==> src/rtl/alu_arm_pipe_if.sv <==
// Handshake and data bus between decode, the ALU execute stage and writeback.
interface alu_arm_pipe_if #(
   parameter int WIDTH = 32
);
   logic             in_valid;
   logic             in_ready;
   logic [3:0]       op;
   logic [1:0]       mode;
   logic             set_flags;
   logic [WIDTH-1:0] da;
   logic [WIDTH-1:0] db;
   logic [WIDTH-1:0] dc;
   logic             shift_c;
   logic             flag_wr;
   logic [3:0]       flag_din;
   logic             out_valid;
   logic             out_ready;
   logic [WIDTH-1:0] out;
   logic             wr_en;
   logic [3:0]       nzcv;

   modport slave (
      input  in_valid, op, mode, set_flags, da, db, dc, shift_c, flag_wr, flag_din, out_ready,
      output in_ready, out_valid, out, wr_en, nzcv
   );

   modport master (
      output in_valid, op, mode, set_flags, da, db, dc, shift_c, flag_wr, flag_din, out_ready,
      input  in_ready, out_valid, out, wr_en, nzcv
   );
endinterface

==> src/rtl/alu_arm_pipe.sv <==
// Registered ARM data-processing ALU with NZCV register and an iterative
// shift-add MUL/MLA engine (one multiplier bit per cycle).
module alu_arm_pipe #(
   parameter int WIDTH  = 32,
   parameter int MUL_EN = 1
) (
   input  logic           clk,
   input  logic           rst_n,
   alu_arm_pipe_if.slave  bus
);
   localparam int CW = (WIDTH > 1) ? $clog2(WIDTH) : 1;
   localparam logic [CW-1:0] LAST = CW'(WIDTH - 1);

   typedef enum logic [0:0] {S_IDLE, S_MUL_BUSY} state_t;
   state_t r_state, w_state_nxt;

   logic [WIDTH-1:0] r_out, r_ma, r_mb, r_acc;
   logic             r_wr_en, r_out_valid, r_mset;
   logic [3:0]       r_nzcv;
   logic [CW-1:0]    r_cnt;

   logic             w_in_ready, w_accept, w_is_mul, w_cmp, w_mul_done;
   logic             w_arith, w_cin, w_c, w_v;
   logic [WIDTH-1:0] w_x, w_y, w_logic, w_res, w_mul_step;
   logic [WIDTH:0]   w_sum;

   assign w_in_ready = (r_state == S_IDLE) && (!r_out_valid || bus.out_ready);
   assign w_accept   = bus.in_valid && w_in_ready;
   assign w_is_mul   = (MUL_EN != 0) && ((bus.mode == 2'd1) || (bus.mode == 2'd2));
   assign w_cmp      = (bus.op[3:2] == 2'b01);
   assign w_mul_done = (r_state == S_MUL_BUSY) && (r_cnt == LAST);

   // Every arithmetic op is x + y + cin; subtraction uses the inverted operand
   // so the adder carry-out is directly the ARM NOT-borrow.
   always_comb begin
      w_x     = bus.da;
      w_y     = bus.db;
      w_cin   = 1'b0;
      w_arith = 1'b1;
      w_logic = '0;
      case (bus.op)
         4'b0000, 4'b0110: begin w_arith = 1'b0; w_logic = bus.da & bus.db; end
         4'b0001:          begin w_arith = 1'b0; w_logic = bus.da | bus.db; end
         4'b0010, 4'b0111: begin w_arith = 1'b0; w_logic = bus.da ^ bus.db; end
         4'b0011:          begin w_arith = 1'b0; w_logic = bus.da & ~bus.db; end
         4'b1000:          begin w_arith = 1'b0; w_logic = bus.db; end
         4'b1001:          begin w_arith = 1'b0; w_logic = ~bus.db; end
         4'b0100, 4'b1100: begin w_y = ~bus.db; w_cin = 1'b1; end
         4'b1011:          w_cin = r_nzcv[1];
         4'b1101:          begin w_y = ~bus.db; w_cin = r_nzcv[1]; end
         4'b1110:          begin w_x = bus.db; w_y = ~bus.da; w_cin = 1'b1; end
         4'b1111:          begin w_x = bus.db; w_y = ~bus.da; w_cin = r_nzcv[1]; end
         default: ;
      endcase
   end

   assign w_sum = {1'b0, w_x} + {1'b0, w_y} + {{WIDTH{1'b0}}, w_cin};
   assign w_res = w_arith ? w_sum[WIDTH-1:0] : w_logic;
   assign w_c   = w_arith ? w_sum[WIDTH] : bus.shift_c;
   assign w_v   = w_arith ? ((w_x[WIDTH-1] == w_y[WIDTH-1]) && (w_res[WIDTH-1] != w_x[WIDTH-1]))
                          : r_nzcv[0];

   assign w_mul_step = r_acc + (r_mb[0] ? r_ma : '0);

   always_comb begin
      w_state_nxt = r_state;
      case (r_state)
         S_IDLE:     if (w_accept && w_is_mul) w_state_nxt = S_MUL_BUSY;
         S_MUL_BUSY: if (r_cnt == LAST) w_state_nxt = S_IDLE;
         default:    w_state_nxt = S_IDLE;
      endcase
   end

   always_ff @(posedge clk or negedge rst_n) begin
      if (!rst_n) r_state <= S_IDLE;
      else        r_state <= w_state_nxt;
   end

   always_ff @(posedge clk or negedge rst_n) begin
      if (!rst_n) begin
         r_ma <= '0; r_mb <= '0; r_acc <= '0; r_cnt <= '0; r_mset <= 1'b0;
      end else if (w_accept && w_is_mul) begin
         r_ma   <= bus.da;
         r_mb   <= bus.db;
         r_acc  <= (bus.mode == 2'd2) ? bus.dc : '0;
         r_cnt  <= '0;
         r_mset <= bus.set_flags;
      end else if (r_state == S_MUL_BUSY) begin
         r_acc <= w_mul_step;
         r_ma  <= r_ma << 1;
         r_mb  <= r_mb >> 1;
         r_cnt <= r_cnt + 1'b1;
      end
   end

   always_ff @(posedge clk or negedge rst_n) begin
      if (!rst_n) begin
         r_out <= '0; r_wr_en <= 1'b0; r_out_valid <= 1'b0;
      end else if (w_accept && !w_is_mul) begin
         r_out <= w_res; r_wr_en <= !w_cmp; r_out_valid <= 1'b1;
      end else if (w_mul_done) begin
         r_out <= w_mul_step; r_wr_en <= 1'b1; r_out_valid <= 1'b1;
      end else if (bus.out_ready) begin
         r_out_valid <= 1'b0;
      end
   end

   // An explicit flag load overrides any ALU flag update on the same edge.
   always_ff @(posedge clk or negedge rst_n) begin
      if (!rst_n)
         r_nzcv <= 4'b0000;
      else if (bus.flag_wr)
         r_nzcv <= bus.flag_din;
      else if (w_accept && !w_is_mul && (bus.set_flags || w_cmp))
         r_nzcv <= {w_res[WIDTH-1], (w_res == '0), w_c, w_v};
      else if (w_mul_done && r_mset)
         r_nzcv[3:2] <= {w_mul_step[WIDTH-1], (w_mul_step == '0)};
   end

   assign bus.in_ready  = w_in_ready;
   assign bus.out_valid = r_out_valid;
   assign bus.out       = r_out;
   assign bus.wr_en     = r_wr_en;
   assign bus.nzcv      = r_nzcv;
endmodule

==> src/flat_wrapper.sv <==
// flat-port wrapper written by rule: the top's interface ports become plain ports
module alu_arm_pipe_flat 
#(
   parameter int WIDTH  = 32,
   parameter int MUL_EN = 1
)
  (clk, rst_n, bus_in_valid, bus_op, bus_mode, bus_set_flags, bus_da, bus_db, bus_dc, bus_shift_c, bus_flag_wr, bus_flag_din, bus_out_ready, bus_in_ready, bus_out_valid, bus_out, bus_wr_en, bus_nzcv);
  alu_arm_pipe_if #(.WIDTH(WIDTH)) bus_i ();
  input  logic clk;
  input  logic rst_n;
  input wire logic [$bits(bus_i.in_valid)-1:0] bus_in_valid;
  input wire logic [$bits(bus_i.op)-1:0] bus_op;
  input wire logic [$bits(bus_i.mode)-1:0] bus_mode;
  input wire logic [$bits(bus_i.set_flags)-1:0] bus_set_flags;
  input wire logic [$bits(bus_i.da)-1:0] bus_da;
  input wire logic [$bits(bus_i.db)-1:0] bus_db;
  input wire logic [$bits(bus_i.dc)-1:0] bus_dc;
  input wire logic [$bits(bus_i.shift_c)-1:0] bus_shift_c;
  input wire logic [$bits(bus_i.flag_wr)-1:0] bus_flag_wr;
  input wire logic [$bits(bus_i.flag_din)-1:0] bus_flag_din;
  input wire logic [$bits(bus_i.out_ready)-1:0] bus_out_ready;
  output wire logic [$bits(bus_i.in_ready)-1:0] bus_in_ready;
  output wire logic [$bits(bus_i.out_valid)-1:0] bus_out_valid;
  output wire logic [$bits(bus_i.out)-1:0] bus_out;
  output wire logic [$bits(bus_i.wr_en)-1:0] bus_wr_en;
  output wire logic [$bits(bus_i.nzcv)-1:0] bus_nzcv;
  assign bus_i.in_valid = bus_in_valid;
  assign bus_i.op = bus_op;
  assign bus_i.mode = bus_mode;
  assign bus_i.set_flags = bus_set_flags;
  assign bus_i.da = bus_da;
  assign bus_i.db = bus_db;
  assign bus_i.dc = bus_dc;
  assign bus_i.shift_c = bus_shift_c;
  assign bus_i.flag_wr = bus_flag_wr;
  assign bus_i.flag_din = bus_flag_din;
  assign bus_i.out_ready = bus_out_ready;
  assign bus_in_ready = bus_i.in_ready;
  assign bus_out_valid = bus_i.out_valid;
  assign bus_out = bus_i.out;
  assign bus_wr_en = bus_i.wr_en;
  assign bus_nzcv = bus_i.nzcv;
  alu_arm_pipe #(.WIDTH(WIDTH), .MUL_EN(MUL_EN)) u_core (.clk(clk), .rst_n(rst_n), .bus(bus_i));
endmodule
==> config.mk <==
export PLATFORM = ihp-sg13g2
export DESIGN_NAME = alu_arm_pipe_flat
export DESIGN_NICKNAME = d
export VERILOG_FILES = /design/src/rtl/alu_arm_pipe_if.sv /design/src/rtl/alu_arm_pipe.sv /design/src/flat_wrapper.sv
export SDC_FILE = /design/constraint.sdc
export NUM_CORES = 1
export LEC_CHECK = 0
export BUFFER_PORTS_ARGS = -buffer_cell sg13g2_buf_2
export CORE_ASPECT_RATIO = 0.5
export CORE_UTILIZATION = 37
export DETAILED_ROUTE_END_ITERATION = 12
export PLACE_DENSITY_LB_ADDON = 0.08
export SLEW_MARGIN = 30
export SYNTH_ARGS = -nofsm -noshare
export SYNTH_HDL_FRONTEND = slang
export SYNTH_SLANG_ARGS = --single-unit
==> constraint.sdc <==
create_clock -name clk -period 10 [get_ports clk]
set_clock_uncertainty 0.1 [all_clocks]
set_input_delay 1.5 -clock clk [delete_from_list [all_inputs] [get_ports clk]]
set_output_delay 1.5 -clock clk [all_outputs]
set_load 0.01 [all_outputs]
Word-level counts from Yosys, hierarchy flattened
Cells that the tools add are included.
{"block": "totals", "ff_bits": 141, "inputBits": 113, "elab_cells": 104}
{"block": "classes", "addsub": 4, "n_eq_ne": 20, "muxes": 31, "bitwise": 7, "n_reduce_logical": 30}
{"operator": "2-to-1 mux 32 bit", "n": 12}
{"operator": "one-hot mux 32 bit (6 select lines)", "n": 1}
{"operator": "bitwise AND 32 bit", "n": 2}
{"operator": "zero test 32 bit", "n": 2}
{"operator": "inverter 32 bit", "n": 2}
{"operator": "one-hot mux 32 bit (2 select lines)", "n": 1}
{"operator": "adder 32 x 32 -> 33 bit", "n": 1}
{"operator": "adder 33 x 1 -> 33 bit", "n": 1}
{"operator": "adder 32 bit", "n": 1}
{"operator": "bitwise OR 32 bit", "n": 1}
{"operator": "bitwise XOR 32 bit", "n": 1}
{"operator": "equality test 4 bit, second input constant", "n": 7}
{"operator": "equality test 4 x 3 -> 1 bit, second input constant", "n": 3}
{"operator": "2-to-1 mux 5 bit", "n": 2}
{"operator": "2-to-1 mux 1 bit", "n": 9}
{"operator": "OR reduction 3 bit", "n": 3}
{"operator": "equality test 4 x 2 -> 1 bit, second input constant", "n": 2}
{"operator": "logical AND 1 bit", "n": 8}
{"operator": "OR reduction 8 bit", "n": 1}
{"operator": "2-to-1 mux 2 bit", "n": 3}
{"operator": "nonzero test 2 bit", "n": 3}
{"operator": "nonzero test 3 bit", "n": 2}
{"operator": "OR reduction 2 bit", "n": 3}
{"operator": "adder 5 x 1 -> 5 bit, second input constant", "n": 1}
{"operator": "14 further kinds", "n": 20}

Logic depth before layout (Yosys ltp)
Gate-level depths: netlist of run 1.
{"block": "logic_depth", "depth_word": 11, "mapped_depth": 30}

Least setup slack after synthesis of run 1
OpenSTA, ideal clock, no wires.
{"block": "synth_path", "path_type": "input to register", "start": "in bus_op[3]", "end": "reg u_core.r_nzcv[0], in the netlist u_core.bus.nzcv[0]", "t_arrival_ns": 4.533, "required_ns": 9.778, "path_slack_ns": 5.245, "cell_stages": 28, "path_cell_list": "buf_4 -> nand2b_1 -> buf_4 -> and2_1 -> buf_4 -> a221oi_1 -> and2_1 -> buf_2 -> o21ai_1 -> a21oi_1 -> a21o_1 -> o21ai_1 -> and3_2 -> or3_1 -> buf_4 -> a221oi_1 -> buf_2 -> nor3_1 -> o21ai_1 -> nand4_1 -> o21ai_1 -> xnor2_1 -> a221oi_1 -> buf_2 -> mux2_1 -> a21o_1 -> mux2_1 -> mux2_1"}
{"block": "synth_via", "elab_chain_cells": 11, "elab_cells_between_ends": 40, "cone_classes": "2 x add/sub; 17 x eq/ne; 8 x mux; 13 x reduce/logical"}
{"element": "from (decl)", "line_no": "flat_wrapper.sv:12", "rtl": "input wire logic [$bits(bus_i.op)-1:0] bus_op;"}
{"element": "equality test 4 x 3 -> 1 bit / equality test 4 bit (equally long branches)", "line_no": "alu_arm_pipe.sv:41", "rtl": "case (bus.op)"}
{"element": "OR reduction 3 bit (no line) / OR reduction 2 bit (equally long branches)"}
{"element": "one-hot mux 32 bit (2 select lines) / 2-to-1 mux 32 bit (equally long branches)", "line_no": "alu_arm_pipe.sv:41"}
{"element": "adder 32 x 32 -> 33 bit", "line_no": "alu_arm_pipe.sv:57", "rtl": "assign w_sum = {1'b0, w_x} + {1'b0, w_y} + {{WIDTH{1'b0}}, w_cin};"}
{"element": "adder 33 x 1 -> 33 bit", "line_no": "alu_arm_pipe.sv:57"}
{"element": "2-to-1 mux 32 bit", "line_no": "alu_arm_pipe.sv:58", "rtl": "assign w_res = w_arith ? w_sum[WIDTH-1:0] : w_logic;"}
{"element": "!= test 1 bit", "line_no": "alu_arm_pipe.sv:60", "rtl": "assign w_v = w_arith ? ((w_x[WIDTH-1] == w_y[WIDTH-1]) && (w_res[WIDTH-1] != w_x[WIDTH-1]))"}
{"element": "logical AND 1 bit", "line_no": "alu_arm_pipe.sv:60"}
{"element": "2-to-1 mux 1 bit", "line_no": "alu_arm_pipe.sv:60"}
{"element": "2-to-1 mux 2 bit", "line_no": "alu_arm_pipe.sv:114", "rtl": "else if (w_accept && !w_is_mul && (bus.set_flags || w_cmp))"}
{"element": "2-to-1 mux 4 bit", "line_no": "alu_arm_pipe.sv:112", "rtl": "else if (bus.flag_wr)"}
{"element": "to (signal assigned)", "line_no": "alu_arm_pipe.sv:113", "rtl": "r_nzcv <= bus.flag_din;"}
{"element": "to (signal assigned)", "line_no": "alu_arm_pipe.sv:115", "rtl": "r_nzcv <= {w_res[WIDTH-1], (w_res == '0), w_c, w_v};"}
{"element": "to (decl)", "line_no": "alu_arm_pipe.sv:19", "rtl": "logic [3:0] r_nzcv;"}
Parallel ways exist; a longest one is shown, timed or not. The select of a mux whose other input is x is not followed.
A chain may end at the register's enable or synchronous reset.

Worst setup path after layout of run 1
{"block": "layout_path", "start": "in bus_op[1]", "end": "reg u_core.r_nzcv[0], in the netlist u_core.bus.nzcv[0]"}
Same word-level chain as after synthesis.

==> reports/summary.txt, run 1 <==
Reg power frac: 0.362
Slew Viols, Final: 0
crit share post-route: 0.583
slowest cell delay on critical path: 0.41 ns
Routed WL per cell: 33.9 µm
Reg clk slew, reported paths: 0.03 ns
CP startpoint kind: input pin
Resized cells post-CTS: 0
mapped cell area: 28400 µm²
Top FF cell, synth: dfrbpq_1
CP delay by family, top: compound AO/OA/AOI/OAI gates
largest net degree at the start of global routing: 17
row count: 51
Root Buffer: buf_16
RSZ-0062 raised after global routing: no
Avg Cell Area, Syn: 11.8 µm²
Critical Path Sink Type: register
DIE AREA: 98500 µm²
Metal4 routed WL: 2630 µm
Min Clock Period, post-route: 5.83 ns
Crit path arrival time: 5.91 ns
Avg Vias per Cell: 6.65
Synth Net Count: 2522
DR iter-0 viols: 1053
Rel. slew slack: 0.775
die width: 427 µm
CTS Hold Buffers Added: 0
DRT Metal2 WL: 39100 µm
number of remaining DRC errors: 0
TritonCTS Sinks: 141
most common cell after layout, fill and taps aside: o21ai_1
share of layout cells above drive strength 1: 0.0875
Worst Path Required: 10.08 ns
DR vias: 17100
final hold violation count: 0
most frequent cells in the layout: o21ai_1 (351), nor2_1 (264), buf_1 (264)
Layout fillers: 5031
Die Y: 231 µm
worst-skew pair later-pin latency: 0.30 ns
WP buf/inv: 7
clock power share: 0.284
status: finished, violations left
Routed WL: 87100 µm
gpl congestion: 0.482
Distinct cells, synth: 42
initial core utilization: 0.376
first-pass GRT wire length: 128000 µm
worst min path class: reg2reg
Fmax achieved: 172 MHz
synthesis-to-layout area growth: 8.58%
switching share of power: 0.350
vias in the first global route: 17300
IO Pins: 152
initial antenna violation count: 0
Peak VDD IR: 0.00319 V
Antenna Nets Post-Route: 0
DR WL Metal3: 45200 µm
TAP cells: 0
iteration count of the initial detailed-routing pass: 5
Multi-input gate area: 17800 µm²
Lkg Pwr: 2.90 µW
Internal: 2290 µW
CORE AREA: 75400 µm²
grt ovf: 0
CTS tree: done
crit path max fanout: 8
H-tree depth: 5
finished layout cell area: 30800 µm²
Max Cap Viol: 0
Crit Path Class: in2reg
FF+latch area: 6910 µm²
cells after synthesis: 2409
Pwr Density: 115 nW/µm²
crit-path most repeated cell: buf_1
Total GRT Usage: 0.111
post-CTS setup buffers: 0
P_sw: 1230 µW
Logic pwr share: 0.354
Clock Path Buffers: 3
nets: 2674
worst slew pin tran: 0.565 ns
post-synthesis register bit count: 141
Setup-failing EPs final: 0
CTS buffer count: 49
ANT cells: 0
detailed placement HPWL: 70400 µm
Placement Cell Area: 28500 µm²
failing checks: max-fanout violations
register area share after synthesis: 0.244
max-fanout violation count: 1
CP max stage cell: a221oi_1
Yosys Warn Count: 1
IO buf count: 151
setup TNS: 0 ns
registers in the layout (all words and copies together) (netlist names):
register              cells
u_core.bus.out           32
u_core.r_acc             32
u_core.r_ma              32
u_core.r_mb              32
u_core.r_cnt              5
u_core.bus.nzcv           4
u_core.bus.out_valid      1
u_core.bus.wr_en          1
u_core.r_mset             1
u_core.r_state            1
path summary, 6_finish.rpt:
path | slack, ns | to | cells after the start | from
hold reg to reg | 0.19 | u_core.bus.wr_en$_DFFE_PN0P_ | 2 | u_core.bus.wr_en$_DFFE_PN0P_
max in group asynchronous | 7.24 | u_core.r_acc[21]$_DFFE_PN0P_ | 6 | rst_n
setup reg to reg | 5.77 | u_core.bus.nzcv[2]$_DFFE_PN0P_ | 21 | u_core.r_mb[0]$_DFFE_PN0P_
setup / recovery | 4.17 | u_core.bus.nzcv[0]$_DFFE_PN0P_ | 26 | bus_op[1]
min in group asynchronous | 1.36 | u_core.bus.out[0]$_DFFE_PN0P_ | 1 | rst_n
hold / removal | 0.19 | u_core.bus.wr_en$_DFFE_PN0P_ | 2 | u_core.bus.wr_en$_DFFE_PN0P_
final cells by class:
type                       count  share of cell area
timing repair buffer         415               0.107
sequential                   141               0.224
multi-input combinational   1853               0.576
clock buffer                  49              0.0722
inverter                     101              0.0184
clock inverter                13             0.00230
logic make-up (layout without fill, tap and decap cells):
family | after synthesis | after routing | share of synthesized area
AOI/OAI and AO/OA | 822 | 822 | 0.287
xor gates and xnor gates | 123 | 123 | 0.0629
buffers and inverters | 415 | 578 | 0.131
DFF | 141 | 141 | 0.244
muxes | 26 | 26 | 0.0166
and+or+nand+nor | 882 | 882 | 0.259
metal layers:
metal | global-route usage | vias up | part of all wire
Metal4 | 0.00144 | 2 | 0.030
Metal2 | 0.233 | 8014 | 0.45
Metal3 | 0.211 | 429 | 0.52
Metal1 | - | 8664 | -
Metal5 | 0.000651 | - | 0.0015
stage by stage:
stage	power, µW	utilization	std cells	worst slack [ns]	hold slack [ns]
floorplan	2230	-	2409	5.24	0.166
global placement	2520	0.378	2510	4.05	0.180
detailed placement	2520	0.378	2510	3.95	0.182
CTS	3530	0.408	2572	4.26	0.189
global route	3740	0.408	2572	3.85	0.208
finish	3530	0.408	2572	4.17	0.192
power groups by stage:
stage	Clock (µW)	Sequential, µW	Combinational, µW
after floorplan	0	1180	1050
after global placement	0	1280	1240
after detailed placement	0	1280	1240
after CTS	1010	1280	1250
after global routing	1040	1300	1400
final	1000	1280	1250
synth_stat cells (3+ instances only):
cell      instances  area share
a21o_1           30       0.013
a21oi_1         235       0.075
a21oi_2           3      0.0015
a221oi_1         55       0.028
a22oi_1         147       0.056
and2_1           29      0.0093
and3_1            9      0.0040
and4_1            6      0.0031
buf_1           222       0.057
buf_2            35       0.011
buf_4            19      0.0097
buf_8            36       0.030
dfrbpq_1        141        0.24
inv_1            95       0.018
inv_2             4      0.0010
mux2_1           26       0.017
nand2_1         253       0.065
nand2b_1         46       0.015
nand3_1          71       0.023
nand3b_1          9      0.0040
nand4_1          23      0.0088
nor2_1          264       0.068
nor2b_1          90       0.029
nor3_1           26      0.0083
nor3_2            3      0.0017
nor4_1           13      0.0050
o21ai_1         351        0.11
or2_1            19      0.0061
or3_1             8      0.0036
xnor2_1          98       0.050
xor2_1           25       0.013
worst min-delay path: stages (launching register included):
cell,delay (ns)
dfrbpq_1,0.18
inv_1,0.04
a22oi_1,0.04
(Power assumes the default switching activity.)
==> run 2, diff against run 1 <==
- ABC_AREA: not set -> 1
- clock period: 10 -> 5.85 ns (I/O delays scaled with it)
==> reports/summary.txt, run 2 <==
DIE AREA: 78100 µm² (-21%)
CORE AREA: 58300 µm² (-23%)
FF+latch area: 6910 µm² (unchanged)
Resized cells post-CTS: 0 (unchanged)
Avg Cell Area, Syn: 11.7 µm² (-1.1%)
failing checks: max-fanout violations
CP startpoint kind: input pin
Multi-input gate area: 12200 µm² (-31%)
first-pass GRT wire length: 85400 µm (-33%)
crit-path most repeated cell: nand3_1
Synth top area share: 0.317 (+0.0735)
DR iter-0 viols: 579 (-45%)
Rel. slew slack: 0.814 (+0.0391)
Setup-failing EPs final: 0 (unchanged)
CTS Hold Buffers Added: 0 (unchanged)
Synth top cells by count: nand2_1 (330), o21ai_1 (225), inv_1 (215)
Top FF cell, synth: dfrbpq_1
Critical Path Sink Type: register
Crit path arrival time: 4.83 ns (-1.08 ns)
Routed WL: 56500 µm (-35%)
crit share post-route: 0.812
Layout fillers: 3806 (-24%)
worst-skew pair later-pin latency: 0.30 ns (about the same)
post-synthesis register bit count: 141 (unchanged)
Peak VDD IR: 0.00491 V (+54%)
cells after synthesis: 1870 (-22%)
Die Y: 207 µm (-10%)
gpl congestion: 0.472 (-2.1%)
worst r2r dst: u_core.bus.nzcv[2]$_DFFE_PN0P_
Non-Filler Instances: 2063 (-20%)
share of layout cells above drive strength 1: 0.117 (+0.0293)
crit path max fanout: 8 (unchanged)
worst slew pin tran: 0.467 ns (-0.0981 ns)
vias in the first global route: 12600 (-27%)
Max Cap Viol: 0 (unchanged)
H-tree depth: 5 (unchanged)
top post-synthesis cells by area: dfrbpq_1 (32%), nand2_1 (11%), o21ai_1 (9.4%)
CTS tree: done
Fmax achieved: 210 MHz
Routed WL per cell: 27.4 µm (-19%)
setup TNS: 0 ns (unchanged)
TritonCTS Sinks: 141 (unchanged)
synthesis-to-layout area growth: 15.3%
IO Pins: 152 (unchanged)
largest net degree at the start of global routing: 17 (unchanged)
mapped cell area: 21800 µm² (-23%)
Hold EP: u_core.r_mb[16]$_DFFE_PN0P_
register area share after synthesis: 0.317 (+0.0735)
number of remaining DRC errors: 0 (unchanged)
CP max stage cell: nand3_1
most frequent cells in the layout: nand2_1 (330), inv_1 (228), o21ai_1 (225)
initial core utilization: 0.374 (-0.00239)
Slew Viols, Final: 0 (unchanged)
Total GRT Usage: 0.0932 (-0.0183)
Synth Net Count: 1983 (-21%)
Antenna Nets Post-Route: 0 (unchanged)
hold path cells: 2 (unchanged)
Yosys Warn Count: 1 (unchanged)
R2R Setup Slk: 1.79 ns (-3.98 ns)
die width: 378 µm (-11%)
slowest cell delay on critical path: 0.31 ns (-0.10 ns)
Worst Path Required: 5.93 ns (-4.15 ns)
CTS buffer count: 49 (unchanged)
TAP cells: 0 (unchanged)
Lkg Pwr: 2.18 µW (-25%)
Crit Path Class: in2reg
Hold Startpoint: u_core.r_mb[16]$_DFFE_PN0P_
Root Buffer: buf_16
IO buf count: 151 (unchanged)
RSZ-0062 raised after global routing: no
row count: 45 (-12%)
most common cell after layout, fill and taps aside: nand2_1
ANT cells: 0 (unchanged)
worst min path class: reg2reg
Avg Vias per Cell: 6.07 (-8.7%)
Clock Path Buffers: 3 (unchanged)
nets: 2165 (-19%)
worst reg2reg startpoint: u_core.r_mb[0]$_DFFE_PN0P_
Pwr Density: 219 nW/µm² (+91%)
max-fanout violation count: 1 (unchanged)
Reg clk slew, reported paths: 0.02 ns (about the same)
R2R cell count: 44 (+110%)
Min Clock Period, post-route: 4.75 ns
Distinct cells, synth: 33 (-21%)
final hold violation count: 0 (unchanged)
status: finished, violations left
post-CTS setup buffers: 0 (unchanged)
iteration count of the initial detailed-routing pass: 5 (unchanged)
detailed placement HPWL: 46800 µm (-33%)
DR vias: 12500 (-27%)
initial antenna violation count: 0 (unchanged)
cell taking the most area after synthesis: dfrbpq_1
most common cell in the netlist: nand2_1
DP Cell Count: 2001 (-20%)
grt ovf: 0 (unchanged)
## run 2: layout make-up
cell class,count,share of cell area
Timing Repair Buffer,300,0.0976
Sequential cell,141,0.275
Inverter,220,0.0496
Multi-Input combinational cell,1340,0.487
Clock inverter,13,0.00282
Clock buffer,49,0.0885
## run 2: cells by family (layout without fill, tap and decap cells)
group / after synthesis / count (layout) / share of synthesized area
buf+inv: 389 / 582 / 0.122
simple gates: 750 / 750 / 0.277
flops: 141 / 141 / 0.317
xor+xnor: 40 / 40 / 0.0266
compound gates: 549 / 549 / 0.256
mux: 1 / 1 / 0.000833
## run 2: critical path, delay by kind of cell
family	cells	cell delay, ns
compound gates	2	0.40
buf+inv	1	0.13
xor+xnor	1	0.15
simple gates	35	3.26
## run 2: metal layers
layer / up-vias / wire length (µm) / global-route usage
Metal3: 189 / 25100 / 0.153
Metal4: 0 / 1070 / 0.000772
Metal2: 5614 / 30300 / 0.226
Metal5: - / 0 / 0
Metal1: 6727 / - / -
## run 2: metrics by stage
step | total power, µW | setup slack [ns] | hold slack, ns | instance area (µm²) | util
floorplan | 3300 | 1.63 | 0.169 | 21800 | -
global placement | 3850 | 0.942 | 0.184 | 22800 | 0.392
detailed placement | 3850 | 0.880 | 0.184 | 22800 | 0.392
CTS | 5530 | 1.21 | 0.191 | 25100 | 0.431
global route | 5860 | 0.635 | 0.201 | 25100 | 0.431
finish | 5510 | 1.10 | 0.191 | 25100 | 0.431
## run 2: worst max-delay path by stage
stage / from / end
floorplan: bus_op[3] / u_core.bus.nzcv[2]$_DFFE_PN0P_
global placement: bus_op[3] / u_core.bus.nzcv[2]$_DFFE_PN0P_
detailed placement: bus_op[3] / u_core.bus.nzcv[2]$_DFFE_PN0P_
CTS: bus_op[3] / u_core.bus.nzcv[2]$_DFFE_PN0P_
global route: bus_op[1] / u_core.bus.nzcv[2]$_DFFE_PN0P_
finish: bus_op[3] / u_core.bus.nzcv[2]$_DFFE_PN0P_
## run 2: where the power goes
| group | switching [µW] | internal (µW) |
|---|---|---|
| clock network | 450 | 1220 |
| registers | 175 | 1930 |
| logic | 1100 | 635 |
